==> src/rtl/breathing_pwm_mc.sv <==
// breathing_pwm_mc: multi-channel breathing PWM, sawtooth or triangle duty sweep.
// Ports: clk, rst, en, ch_en, mode -> pwm_out, cycle_done, sweep_done. Option macro: PHASE_STAGGER_EN.
module breathing_pwm_mc #(
  parameter int NUM_CH   = 4,
  parameter int DUTY_MIN = 1,
  parameter int DUTY_MAX = 16,
  parameter int LOW_MULT = 2,
  parameter int DUTY_W   = $clog2(DUTY_MAX + 1),
  parameter int CNT_W    = (LOW_MULT * DUTY_MAX > 1) ?
                           $clog2(LOW_MULT * DUTY_MAX) : 1
) (
  input  logic              clk,
  input  logic              rst,
  input  logic              en,
  input  logic [NUM_CH-1:0] ch_en,
  input  logic              mode,
  output logic [NUM_CH-1:0] pwm_out,
  output logic [NUM_CH-1:0] cycle_done,
  output logic [NUM_CH-1:0] sweep_done
);

  typedef enum logic [1:0] {
    S_IDLE,
    S_HIGH,
    S_LOW
  } state_t;

  localparam logic [DUTY_W-1:0] D_MIN = DUTY_W'(DUTY_MIN);
  localparam logic [DUTY_W-1:0] D_MAX = DUTY_W'(DUTY_MAX);
  localparam bit FLAT = (DUTY_MIN == DUTY_MAX);

  for (genvar g = 0; g < NUM_CH; g++) begin : g_ch
`ifdef PHASE_STAGGER_EN
    localparam logic [DUTY_W-1:0] D_INIT =
      DUTY_W'(DUTY_MIN + (g % (DUTY_MAX - DUTY_MIN + 1)));
`else
    localparam logic [DUTY_W-1:0] D_INIT = D_MIN;
`endif

    state_t            state_q, state_d;
    logic [CNT_W-1:0]  cnt_q, cnt_d;
    logic [DUTY_W-1:0] duty_q, duty_d, duty_nx;
    logic              up_q, up_d, up_nx;
    logic              cyc_q, cyc_d;
    logic              swp_q, swp_d;
    logic              hi_end, lo_end;

    assign hi_end = (int'(cnt_q) == int'(duty_q) - 1);
    assign lo_end = (int'(cnt_q) == LOW_MULT * int'(duty_q) - 1);

    // Duty step applied at the end of a LOW phase.
    always_comb begin
      duty_nx = duty_q;
      up_nx   = up_q;
      if (!mode) begin
        up_nx   = 1'b1;
        duty_nx = (duty_q == D_MAX) ? D_MIN : duty_q + 1'b1;
      end else if (!FLAT) begin
        if (duty_q == D_MAX) begin
          duty_nx = D_MAX - 1'b1;
          up_nx   = 1'b0;
        end else if (duty_q == D_MIN) begin
          duty_nx = D_MIN + 1'b1;
          up_nx   = 1'b1;
        end else if (up_q) begin
          duty_nx = duty_q + 1'b1;
        end else begin
          duty_nx = duty_q - 1'b1;
        end
      end
    end

    always_comb begin
      state_d = state_q;
      cnt_d   = cnt_q;
      duty_d  = duty_q;
      up_d    = up_q;
      cyc_d   = 1'b0;
      swp_d   = 1'b0;
      if (!ch_en[g]) begin
        state_d = S_IDLE;
        cnt_d   = '0;
        duty_d  = D_INIT;
        up_d    = 1'b1;
      end else if (en) begin
        unique case (state_q)
          S_IDLE: begin
            state_d = S_HIGH;
            cnt_d   = '0;
          end
          S_HIGH: begin
            if (hi_end) begin
              state_d = S_LOW;
              cnt_d   = '0;
            end else begin
              cnt_d = cnt_q + 1'b1;
            end
          end
          S_LOW: begin
            if (lo_end) begin
              state_d = S_HIGH;
              cnt_d   = '0;
              duty_d  = duty_nx;
              up_d    = up_nx;
              cyc_d   = 1'b1;
              swp_d   = (duty_nx == D_MIN);
            end else begin
              cnt_d = cnt_q + 1'b1;
            end
          end
          default: state_d = S_IDLE;
        endcase
      end
    end

    always_ff @(posedge clk or posedge rst) begin
      if (rst) begin
        state_q <= S_IDLE;
        cnt_q   <= '0;
        duty_q  <= D_INIT;
        up_q    <= 1'b1;
        cyc_q   <= 1'b0;
        swp_q   <= 1'b0;
      end else begin
        state_q <= state_d;
        cnt_q   <= cnt_d;
        duty_q  <= duty_d;
        up_q    <= up_d;
        cyc_q   <= cyc_d;
        swp_q   <= swp_d;
      end
    end

    assign pwm_out[g]    = (state_q == S_HIGH);
    assign cycle_done[g] = cyc_q;
    assign sweep_done[g] = swp_q;
  end

endmodule

==> config.mk <==
export PLATFORM = ihp-sg13g2
export DESIGN_NAME = breathing_pwm_mc
export DESIGN_NICKNAME = d
export VERILOG_FILES = /design/src/rtl/breathing_pwm_mc.sv
export SDC_FILE = /design/constraint.sdc
export NUM_CORES = 1
export LEC_CHECK = 0
export ABC_AREA = 0
export BUFFER_PORTS_ARGS = -buffer_cell sg13g2_buf_2
export CAP_MARGIN = 20
export CELL_PAD_IN_SITES_DETAIL_PLACEMENT = 1
export CELL_PAD_IN_SITES_GLOBAL_PLACEMENT = 2
export CORE_ASPECT_RATIO = 1.4
export CORE_MARGIN = 24
export CORE_UTILIZATION = 43
export DETAILED_ROUTE_END_ITERATION = 12
export HOLD_SLACK_MARGIN = 0.15
export PLACE_DENSITY_LB_ADDON = 0.1
export RECOVER_POWER = 100
export SYNTH_ARGS = -nofsm -noshare
export SYNTH_HDL_FRONTEND = slang
export SYNTH_SLANG_ARGS = --single-unit
==> constraint.sdc <==
create_clock -name clk -period 2.65 [get_ports clk]
set_clock_uncertainty 0.2 [all_clocks]
set_input_delay 0.1325 -clock clk [delete_from_list [all_inputs] [get_ports clk]]
set_output_delay 0.1325 -clock clk [all_outputs]
set_load 0.01 [all_outputs]
# [Word-level counts from Yosys, hierarchy flattened]
# Index checks and enable logic that the tools add are counted.
[word_totals] word_cells=256 register_bits=60 out_inout_bits=12
[classes] eq_ne=56 reduce_logical=20 addsub=20 muxes=136
[op_table] operator="2-to-1 mux 5 bit" count=52
[op_table] operator="2-to-1 mux 1 bit" count=60
[op_table] operator="one-hot mux 5 bit (3 select lines)" count=4
[op_table] operator="adder 5 x 1 -> 5 bit, second input constant" count=8
[op_table] operator="== test 5 x 1 -> 1 bit, second input constant" count=8
[op_table] operator="2-to-1 mux 2 bit" count=16
[op_table] operator="== test 6 x 7 -> 1 bit" count=4
[op_table] operator="subtractor 6 x 1 -> 7 bit, second input constant" count=4
[op_table] operator="== test 6 bit" count=4
[op_table] operator="one-hot mux 2 bit (3 select lines)" count=4
[op_table] operator="AND reduction 3 bit" count=8
[op_table] operator="subtractor 5 x 1 -> 6 bit, second input constant" count=4
[op_table] operator="== test 5 bit, second input constant" count=4
[op_table] operator="subtractor 5 x 1 -> 5 bit, second input constant" count=4
[op_table] operator="!= test 2 x 1 -> 1 bit, second input constant" count=8
[op_table] operator="!= test 4 x 1 -> 1 bit, second input constant" count=4
[op_table] operator="!= test 4 x 2 -> 1 bit, second input constant" count=4
[op_table] operator="AND reduction 4 bit" count=4
[op_table] operator="!= test 3 x 2 -> 1 bit, second input constant" count=4
[op_table] operator="!= test 3 bit, second input constant" count=4
[op_table] operator="== test 2 x 1 -> 1 bit, second input constant" count=4
[op_table] operator="== test 2 bit, second input constant" count=4
[op_table] operator="logical NOT 2 bit" count=4
[op_table] operator="!= test 2 bit, second input constant" count=4
[op_table] operator="AND reduction 2 bit" count=4

# [Longest topological paths before layout]
# Gate-level depths: netlist (run 1).
[depth] ltp_word=10 depth_mapped=10 ltp_nobuf=9

# [Worst setup path after synthesis (run 1)]
# OpenSTA, ideal clock, no wires.
[synth_timing] path_kind="register to register" start="register g_ch[1].duty_q[1]" end="register g_ch[1].duty_q[4]" arrival_time_ns=1.379 path_buffers=3 synth_period_minus_slack_ns=1.696 setup_ns=0.117 slack_ns=0.954 stages_incl_launch_ff=11 cell_sequence="dfrbpq_1 buf_4 nor3_1 and2_1 buf_1 xor2_1 nor4_2 and3_1 buf_4 mux2_1 and2_1"
[synth_between] elab_chain_cells=9
[synth_lines] element="start, declared" line_no="42" text="logic [DUTY_W-1:0] duty_q, duty_d, duty_nx;"
[synth_lines] element="start signal, assigned" line_no="127" text="duty_q <= duty_d;"
[synth_lines] element="subtractor 5 x 1 -> 5 bit or adder 5 x 1 -> 5 bit (tied branches)" line_no="68, 57, 66"
[synth_lines] element="2-to-1 mux 5 bit" line_no="65" text="end else if (up_q) begin"
[synth_lines] element="2-to-1 mux 5 bit" line_no="62" text="end else if (duty_q == D_MIN) begin"
[synth_lines] element="2-to-1 mux 5 bit" line_no="59" text="if (duty_q == D_MAX) begin"
[synth_lines] element="2-to-1 mux 5 bit" line_no="55" text="if (!mode) begin"
[synth_lines] element="2-to-1 mux 5 bit" line_no="100" text="if (lo_end) begin"
[synth_lines] element="2-to-1 mux 5 bit" line_no="86" text="unique case (state_q)"
[synth_lines] element="2-to-1 mux 5 bit" line_no="85" text="end else if (en) begin"
[synth_lines] element="2-to-1 mux 5 bit" line_no="80" text="if (!ch_en[g]) begin"
# Parallel ways exist; a longest one is shown, timed or not. The select of a mux whose other input is x is not followed.
# A chain may end at the register's enable or synchronous reset.

# [Final worst setup path (run 1)]
[layout_timing] start="register g_ch[3].duty_q[1]" end="register g_ch[3].up_q"
[layout_between] elab_chain_cells=7
[layout_lines] element="start, declared" line_no="42"
[layout_lines] element="start signal, assigned" line_no="127"
[layout_lines] element="branches (longest 7 deep; another with subtractor 6 x 1 -> 7 bit)"
[layout_lines] element="end signal, assigned" line_no="128" text="up_q <= up_d;"
[layout_lines] element="end, declared" line_no="43" text="logic up_q, up_d, up_nx;"
# Several ways; the timed one is not identified. The select of a mux whose other input is x is not followed.

==> results_dict.tcl, run 1 <==
set metrics [dict create \
    cts_tree "done" \
    hp-class "reg -> reg" \
    dp.cells 678 \
    outcome "complete, but fails checks" \
    synth-simple-area-share 0.316 \
    cts_setup_buffers 0 \
    drcViolationCount 0 \
    synth-compound-area-share 0.169 \
    ys_ff_latch 60 \
    cts-resized-gates 0 \
    wire_per_inst_um 26.2 \
    yosysTopAreaCellShare 0.331 \
    gr-total-overflow 0 \
    io_buffers 19 \
    required_ns 2.62 \
    synth_comb_area_leader "simple AND/OR/NAND/NOR gates" \
    holdCritStartpoint "g_ch[3].state_q[1]" \
    synth_top_area_cell "dfrbpq_1" \
    cts.sinks 60 \
    drv_fanout 1 \
    dieArea_um2 37000 \
    ys.flop_type "dfrbpq_1" \
    area_growth_pct 8.39 \
    p_leak_nw 638 \
    r2r-end "g_ch[3].up_q" \
    max_freq_mhz 415 \
    fill_cells 1461 \
    hold_viol 0 \
    clockBufferDepth 2 \
    slowest_stage "dlygate4sd3_1" \
    synth.area.mux_share 0.0288 \
    cpPeakStageDelay_ns 0.36 \
    hold_path_depth 2 \
    dieWidth_um 169 \
    floorplan.initialDensity 0.440 \
    drt-vias-per-instance 6.63 \
    instances_no_fill 708 \
    die_h_um 218 \
    crit_arrival_ns 2.38 \
    gp_congestion 0.483 \
    insertion_delay_ns 0.29 \
    coreArea_um2 20200 \
    grt_max_degree 17 \
    dp_hpwl_um 14200 \
    r2r_cells 9 \
    rrSetupSlack_ns 0.24 \
    synth_xor_area_frac 0.0637 \
    worstSetupStartpoint "g_ch[3].duty_q[1]" \
    row_count 44 \
    finalCritPeriodShare 0.909 \
    setup_viol 0 \
    avgSynthCellArea_um2 13.0 \
    violations "fanout limit" \
    worstSetupStartpointType "flop" \
    critPathCaptureType "flop" \
    final_core_util 0.477 \
    tns_ns 0 \
    drt_iter0_drc 251 \
    wl_um 18500 \
    ant_nets 0 \
    cts_buffers 17 \
    finalCriticalPeriod_ns 2.41 \
    synthCells 683 \
    dr_total_vias 4697 \
    synthDistinctLibCells 38 \
    rsz0062_at_grt "no" \
    diodes 0 \
    io_pins 20 \
    critPathKind "reg -> reg" \
    grt_pass1_vias 4622 \
    clock-root-buffer "buf_8" \
    syn-cell-area_um2 8880 \
    path_max_fanout 8 \
    path_cells "nand2b_1, o21ai_1, nand3_1, a221oi_1, nand4_1, mux2_1, o21ai_1, and2_1, dlygate4sd3_1" \
    cpMostUsedCell "o21ai_1" \
    grt_pass1_wl_um 30400 \
    path_clk_slew_ns 0.03 \
    num_tap_cells 0 \
    irDropWorstVdd_mv 5.61 \
    grt_usage 0.0703 \
    syn_nets 691 \
    relSlewSlack 0.771 \
    drt-pass1-iter-count 4 \
    nets 714 \
    power.density_nw_per_um2 274 \
    drive_gt1_frac 0.0410 \
    tightest_slew_ns 0.575 \
    slew_violations 0 \
    ctsHtreeMaxLevel 4 \
    regToRegStartpoint "g_ch[3].duty_q[1]" \
    ys_seq_area_frac 0.331 \
    cap_violations 0 \
    holdPathEnd "g_ch[3].state_q[1]" \
    synthTopCellsByArea "dfrbpq_1 (33%), o21ai_1 (6.3%), nor2_1 (5.5%), nand2_1 (5.4%), a21oi_1 (4.7%)" \
    synth_warnings 1 \
    antenna_found_initial 0 \
]
==> critical path, delay by kind of cell, from the launching register on <==
kind / cells / cell delay (ns)
compound gates: 3 / 0.53
buf+inv: 1 / 0.36
flops: 1 / 0.26
simple gates: 4 / 0.73
mux: 1 / 0.20
==> through the flow <==
step | power, mW | area [um2] | hold slack [ns] | setup WS [ns]
global route | 2.73 | 9630 | 0.197 | 0.0905
floorplan | 1.35 | 8880 | 0.119 | 0.954
detailed placement | 1.39 | 8780 | 0.150 | 0.538
finish | 2.64 | 9630 | 0.170 | 0.242
CTS | 2.67 | 9700 | 0.169 | 0.257
global placement | 1.39 | 8780 | 0.149 | 0.634
==> cells in the final DEF (no fill, tap or decap), types with 9 or more instances in the layout <==
| cell | synthesis | final |
|---|---|---|
| and3_1 | 9 | 9 |
| a21o_1 | 16 | 16 |
| nand2b_1 | 21 | 22 |
| nor2b_1 | 15 | 15 |
| a21oi_1 | 46 | 46 |
| inv_1 | 33 | 37 |
| nor3_1 | 22 | 24 |
| and2_1 | 23 | 23 |
| nor2_1 | 67 | 68 |
| nor4_1 | 8 | 10 |
| buf_1 | 57 | 60 |
| dfrbpq_1 | 60 | 60 |
| o21ai_1 | 62 | 62 |
| xor2_1 | 17 | 17 |
| nand3_1 | 31 | 31 |
| nand2_1 | 66 | 67 |
| buf_16 | 1 | 16 |
| or2_1 | 13 | 13 |
| xnor2_1 | 22 | 22 |
| mux2_1 | 12 | 12 |
| nand4_1 | 14 | 14 |
| a221oi_1 | 9 | 9 |
| a22oi_1 | 17 | 17 |
| dlygate4sd3_1 | 0 | 9 |
==> worst max path at each step <==
| stage | endpoint | slack (ns) |
|---|---|---|
| global route | g_ch[3].up_q | 0.09 |
| floorplan | g_ch[1].duty_q[4] | 0.95 |
| CTS | g_ch[3].up_q | 0.26 |
| detailed placement | g_ch[3].duty_q[2] | 0.54 |
| global placement | g_ch[3].duty_q[2] | 0.63 |
| finish | g_ch[3].up_q | 0.24 |
==> synth_stat cells (17+ instances only) <==
library cell and number:
nor3_1 22, nor2_1 67, nand3_1 31, a22oi_1 17, dfrbpq_1 60, inv_1 33, o21ai_1 62, nand2_1 66
xor2_1 17, a21oi_1 46, nand2b_1 21, buf_1 57, and2_1 23, xnor2_1 22
==> logic make-up after synthesis <==
| logic type | Yosys count |
|---|---|
| xor+xnor | 39 |
| mux | 13 |
| flops | 60 |
| compound gates | 150 |
| simple gates | 314 |
| buf+inv | 107 |
==> registers in the layout (all words and copies together) (netlist names) <==
register      count
g_ch.duty_q      20
g_ch.cnt_q       20
g_ch.swp_q        4
g_ch.up_q         4
g_ch.state_q      8
g_ch.cyc_q        4
==> timing repair <==
action                                  4_1_cts  5_1_grt
hold endpoints to repair                     61        0
endpoints found under the setup margin        0        0
hold buffers                                  9        0
==> final cells by class <==
| class | count | area, um2 | share of cell area |
|---|---|---|---|
| Clock buffer | 17 | 749 | 0.0778 |
| Clock inverter | 4 | 21.8 | 0.00226 |
| Inverter | 34 | 187 | 0.0194 |
| Multi-Input combinational cell | 516 | 5080 | 0.527 |
| Sequential cell | 60 | 2940 | 0.305 |
| Timing Repair Buffer | 77 | 655 | 0.0680 |
==> metal layers <==
layer / part of all wire / routed length (um) / GRT usage
Metal4: 0.034 / 627 / 0
Metal5: 0 / 0 / 0
Metal3: 0.38 / 7020 / 0.0971
Metal2: 0.59 / 10900 / 0.194
==> report_power, final <==
| group | internal, mW | switching [mW] |
|---|---|---|
| Combinational | 0.0450 | 0.0795 |
| Sequential | 1.25 | 0.0143 |
| Clock | 0.906 | 0.349 |
(Power assumes the default switching activity.)
==> run 2: changes to the inputs <==
--- a/config.mk
+++ b/config.mk
@@ -8,14 +8,12 @@
 export ABC_AREA = 0
 export BUFFER_PORTS_ARGS = -buffer_cell sg13g2_buf_2
 export CAP_MARGIN = 20
-export CELL_PAD_IN_SITES_DETAIL_PLACEMENT = 1
-export CELL_PAD_IN_SITES_GLOBAL_PLACEMENT = 2
 export CORE_ASPECT_RATIO = 1.4
 export CORE_MARGIN = 24
-export CORE_UTILIZATION = 43
+export CORE_UTILIZATION = 60
 export DETAILED_ROUTE_END_ITERATION = 12
 export HOLD_SLACK_MARGIN = 0.15
-export PLACE_DENSITY_LB_ADDON = 0.1
+export PLACE_DENSITY = 0.79
 export RECOVER_POWER = 100
 export SYNTH_ARGS = -nofsm -noshare
 export SYNTH_HDL_FRONTEND = slang
==> run 2 against run 1 <==
The run still ends with fanout limit unresolved. Sequential share of layout area is 0.087 points higher. Sequential power hardly changed. Non-clock buffer count is 1 lower. Combinational power decreased by 6%. Flip-flop and latch count is the same. First-iteration DRC count up 62%. Total power decreased by 0.45%. Critical path type unchanged. Critical endpoint is now g_ch[1].swp_q.
==> results_dict.tcl, run 2 (synthesis gave the netlist of run 1 again) <==
set metrics [dict create \
    outcome "complete, but fails checks" \
    violations "fanout limit" \
    irDropWorstVdd_mv 2.96 \
    clock-root-buffer "buf_8" \
    pre_cts_ws_ns 0.575 \
    dieWidth_um 151 \
    crit_arrival_ns 2.12 \
    wl_um 16000 \
    regToRegStartpoint "g_ch[1].duty_q[1]" \
    grt_pass1_wl_um 26400 \
    finalCritPeriodShare 0.817 \
    wire_per_inst_um 22.6 \
    setup_viol 0 \
    regArea_um2 2940 \
    cpPeakStageDelay_ns 0.30 \
    ctsHtreeMaxLevel 4 \
    nets 713 \
    path_cells "buf_1, nor3_1, and2_1, xor2_1, nor4_1, and3_1, buf_1, nand2_1, nor4_1" \
    row_count 37 \
    max_freq_mhz 462 \
    grt_pass1_vias 4398 \
    hp-class "reg -> reg" \
    setup_slack_ns 0.484 \
    dp_hpwl_um 12000 \
    die_h_um 192 \
    floorplan.initialDensity 0.618 \
    grt_usage 0.0786 \
    critPathKind "reg -> reg" \
    dieArea_um2 29000 \
    drive_gt1_frac 0.0396 \
    ant_nets 0 \
    finalCriticalPeriod_ns 2.17 \
    worstSetupStartpoint "g_ch[1].duty_q[1]" \
    holdCritStartpoint "g_ch[2].duty_q[3]" \
    layout_commonest_cell "nor2_1" \
    area_growth_pct 8.09 \
    worstSetupStartpointType "flop" \
    multiInputGateArea_um2 5080 \
    hold_viol 0 \
    path_max_fanout 8 \
    drcViolationCount 0 \
    cts_buffers 17 \
    cts-resized-gates 0 \
    reg_top3 "g_ch.cnt_q: 20 flops, g_ch.duty_q: 20 flops, g_ch.state_q: 8 flops" \
    power.density_nw_per_um2 274 \
    io_pins 20 \
    cts_tree "done" \
    tightest_slew_ns 0.438 \
    cts.sinks 60 \
    num_tap_cells 0 \
    dr_total_vias 4700 \
    path_clk_slew_ns 0.03 \
    p_leak_nw 355 \
    gp_congestion 0.458 \
    gr-total-overflow 0 \
    critPathCaptureType "flop" \
    required_ns 2.60 \
    antenna_found_initial 0 \
    drv_fanout 1 \
    tns_ns 0 \
    diodes 0 \
    slowest_stage "nor4_1" \
    fill_cells 714 \
    rsz0062_at_grt "no" \
    cap_violations 0 \
    drt-vias-per-instance 6.65 \
    power_mw 2.63 \
    insertion_delay_ns 0.29 \
    final_cell_mix "nor2_1 (68), nand2_1 (67), o21ai_1 (62), buf_1 (62), dfrbpq_1 (60)" \
    coreArea_um2 14400 \
    clockBufferDepth 2 \
    relSlewSlack 0.825 \
    io_buffers 19 \
    drt_iter0_drc 407 \
    slew_violations 0 \
    grt_max_degree 17 \
    drt-pass1-iter-count 4 \
]
[run 2: cell types whose count changed in the layout (fill, tap and decap cells not counted), sizes merged]
cell	previous run	this run
dlygate4sd3	9	7
buf	85	86
[run 2: routing by layer]
layer	vias to the layer above	track usage	wire length [um]
Metal5	-	0	33
Metal4	4	0.00220	1070
Metal2	2096	0.221	8880
Metal3	196	0.104	6010
Metal1	2404	-	-
[run 2: critical path: cells and delay by family (launching register included)]
family        cells  cell delay [ns]
flops             1             0.21
simple gates      6             1.22
xor+xnor          1             0.09
buf+inv           2             0.31
[run 2: cell type report]
class	count	share of cell area
clock buffers	17	0.0780
clock inverters	4	0.00227
inverters	34	0.0195
multi-input cells	516	0.529
flip-flops and latches	60	0.306
repair buffers	76	0.0654
[run 2: path summary, 6_finish.rpt]
kind | cells after the start | slack [ns] | endpoint
min in group asynchronous | 3 | 0.28 | g_ch[1].cnt_q[0]
min reg2reg | 2 | 0.15 | g_ch[2].duty_q[3]
max in group asynchronous | 5 | 1.42 | g_ch[0].duty_q[3]
min | 2 | 0.15 | g_ch[2].duty_q[3]
max | 9 | 0.48 | g_ch[1].swp_q
max reg2reg | 9 | 0.48 | g_ch[1].swp_q
[run 2: per-stage QoR]
stage / cell area [um2] / cells / hold WS [ns] / util
2_1_floorplan: 8880 / 683 / 0.119 / -
3_3_place_gp: 8790 / 679 / 0.125 / 0.612
3_5_place_dp: 8790 / 679 / 0.131 / 0.612
4_1_cts: 9670 / 707 / 0.150 / 0.673
5_1_grt: 9600 / 707 / 0.182 / 0.668
6_report: 9600 / 707 / 0.151 / 0.668
[run 2: report_power, final]
| part | total, mW | switching, mW | internal [mW] |
|---|---|---|---|
| logic | 0.118 | 0.0742 | 0.0437 |
| clock network | 1.25 | 0.344 | 0.906 |
| registers | 1.26 | 0.0143 | 1.25 |
[run 2: timing repair]
item	in CTS	in global routing
hold endpoints to repair	68	0
hold buffers	7	0
setup endpoints to repair	0	0
setup buffers	0	0
==> run 3: changes to the inputs <==
==> constraint.sdc (replaced) <==
create_clock -name clk -period 2.1 [get_ports clk]
set_clock_uncertainty 0.2 [all_clocks]
set_input_delay 0.105 -clock clk [delete_from_list [all_inputs] [get_ports clk]]
set_output_delay 0.105 -clock clk [all_outputs]
set_load 0.01 [all_outputs]
==> run 3 against run 2 <==
The flow still finishes with violations (fanout limit). Largest cell class unchanged. Worst hold slack improved by 0.0030 ns. Clock-buffer cell count stayed put. Sequential share of layout area down 0.44 points. Core utilization grew 0.99 points. Global-route usage is 0.12 points higher. Non-clock buffer count grew 13. Largest power group unchanged. Total power increased by 26%. Worst setup slack worse by 0.33 ns.
==> results_dict.tcl, run 3 (synthesis gave the netlist of run 1 again) <==
set metrics [dict create \
    tns_ns 0 \
    critPathCaptureType "flop" \
    cts_buffers 17 \
    io_pins 20 \
    die_h_um 192 \
    irDropWorstVdd_mv 7.10 \
    critPathKind "reg -> reg" \
    hold_path_depth 2 \
    worstSetupStartpointType "flop" \
    clockBufferDepth 2 \
    rrSetupSlack_ns 0.15 \
    ctsHtreeMaxLevel 4 \
    grt_pass1_wl_um 26900 \
    grt_usage 0.0798 \
    floorplan.initialDensity 0.618 \
    layout_commonest_cell "buf_1" \
    grtUsagemetal3 0.106 \
    drt-vias-per-instance 6.70 \
    outcome "complete, but fails checks" \
    clock-root-buffer "buf_8" \
    p_leak_nw 349 \
    setup_viol 0 \
    gp_congestion 0.459 \
    hp-class "reg -> reg" \
    area_growth_pct 9.68 \
    insertion_delay_ns 0.29 \
    ant_nets 0 \
    cts.sinks 60 \
    dp_hpwl_um 12200 \
    holdCritStartpoint "g_ch[2].duty_q[3]" \
    metal2_usage 0.220 \
    dr_total_vias 4821 \
    globalRoutemetal4Util 0.00566 \
    grt_busiest_layer "Metal2" \
    drcViolationCount 0 \
    nets 726 \
    grt_max_degree 17 \
    slew_violations 0 \
    path_clk_slew_ns 0.03 \
    wl_um 16200 \
    tightest_slew_ns 0.232 \
    path_max_fanout 5 \
    relSlewSlack 0.907 \
    dieArea_um2 29000 \
    diodes 0 \
    power.density_nw_per_um2 341 \
    multiInputGateArea_um2 5120 \
    max_freq_mhz 514 \
    drv_fanout 1 \
    num_tap_cells 0 \
    drive_gt1_frac 0.0500 \
    regArea_um2 2940 \
    power_mw 3.32 \
    required_ns 2.08 \
    wire_per_inst_um 22.6 \
    drt-pass1-iter-count 4 \
    rsz0062_at_grt "no" \
    finalCritPeriodShare 0.926 \
    gr-total-overflow 0 \
    cts_tree "done" \
    antenna_found_initial 0 \
    dieWidth_um 151 \
    hold_viol 0 \
    r2r-end "g_ch[3].up_q" \
    coreArea_um2 14400 \
    drt_iter0_drc 420 \
    crit_arrival_ns 1.92 \
    cap_violations 0 \
    r2r_cells 10 \
    holdPathEnd "g_ch[2].duty_q[3]" \
    io_buffers 19 \
    row_count 37 \
    fill_cells 709 \
    violations "fanout limit" \
    finalCriticalPeriod_ns 1.95 \
    grt_pass1_vias 4474 \
    regToRegStartpoint "g_ch[3].duty_q[1]" \
    final_cell_mix "buf_1 (73), nor2_1 (67), nand2_1 (66)" \
    reg_top3 "g_ch.cnt_q: 20 flops, g_ch.duty_q: 20 flops, g_ch.state_q: 8 flops" \
]
[run 3: power by group]
group	total, mW	internal [mW]	switching (mW)
Clock	1.58	1.14	0.438
Sequential	1.59	1.57	0.0186
Combinational	0.151	0.0563	0.0941
Total	3.32	2.77	0.551
[run 3: timing repair]
action,4_1_cts,5_1_grt
endpoints found under the hold margin,76,0
setup endpoints to repair,0,6
hold buffers,7,0
resized for setup,0,0
setup buffers,0,3
[run 3: worst max-delay path, stage by stage, from the launching register on]
cell and delay, ns:
dfrbpq_1 0.22, nand2b_1 0.19, o21ai_1 0.22, nand3_1 0.12, a221oi_1 0.23, nand4_1 0.14
buf_2 0.13, buf_1 0.08, mux2_1 0.13, o21ai_1 0.05, and2_1 0.11
[run 3: area by class of cell]
| class | instances | share of cell area |
|---|---|---|
| timing repair buffer | 89 | 0.0745 |
| multi-input combinational | 516 | 0.526 |
| clock inverter | 4 | 0.00223 |
| sequential | 60 | 0.302 |
| inverter | 34 | 0.0192 |
| clock buffer | 17 | 0.0769 |
[run 3: stage by stage]
stage / cell area (um2) / setup slack (ns) / hold slack (ns) / utilization / cells
global placement: 8860 / 0.260 / 0.0995 / 0.617 / 689
global route: 9740 / 0.0194 / 0.175 / 0.678 / 720
finish: 9740 / 0.155 / 0.154 / 0.678 / 720
floorplan: 8880 / 0.404 / 0.102 / - / 683
CTS: 9750 / 0.0822 / 0.155 / 0.679 / 717
detailed placement: 8860 / 0.141 / 0.103 / 0.617 / 689
[run 3: how the worst max path moves through the flow]
stage | start | endpoint | slack [ns]
after floorplan | g_ch[1].duty_q[1] | g_ch[1].duty_q[4] | 0.40
after global placement | g_ch[3].duty_q[1] | g_ch[3].duty_q[2] | 0.26
after detailed placement | g_ch[3].duty_q[1] | g_ch[3].duty_q[2] | 0.14
after CTS | g_ch[3].duty_q[1] | g_ch[3].duty_q[2] | 0.08
after global routing | g_ch[3].duty_q[1] | g_ch[3].up_q | 0.02
final | g_ch[3].duty_q[1] | g_ch[3].up_q | 0.15
[run 3: routing by layer]
layer / up-vias / part of all wire / routed length [um]
Metal1: 2424 / - / -
Metal2: 2182 / 0.55 / 8900
Metal3: 215 / 0.38 / 6250
Metal4: 0 / 0.068 / 1100
Metal5: - / 0 / 0
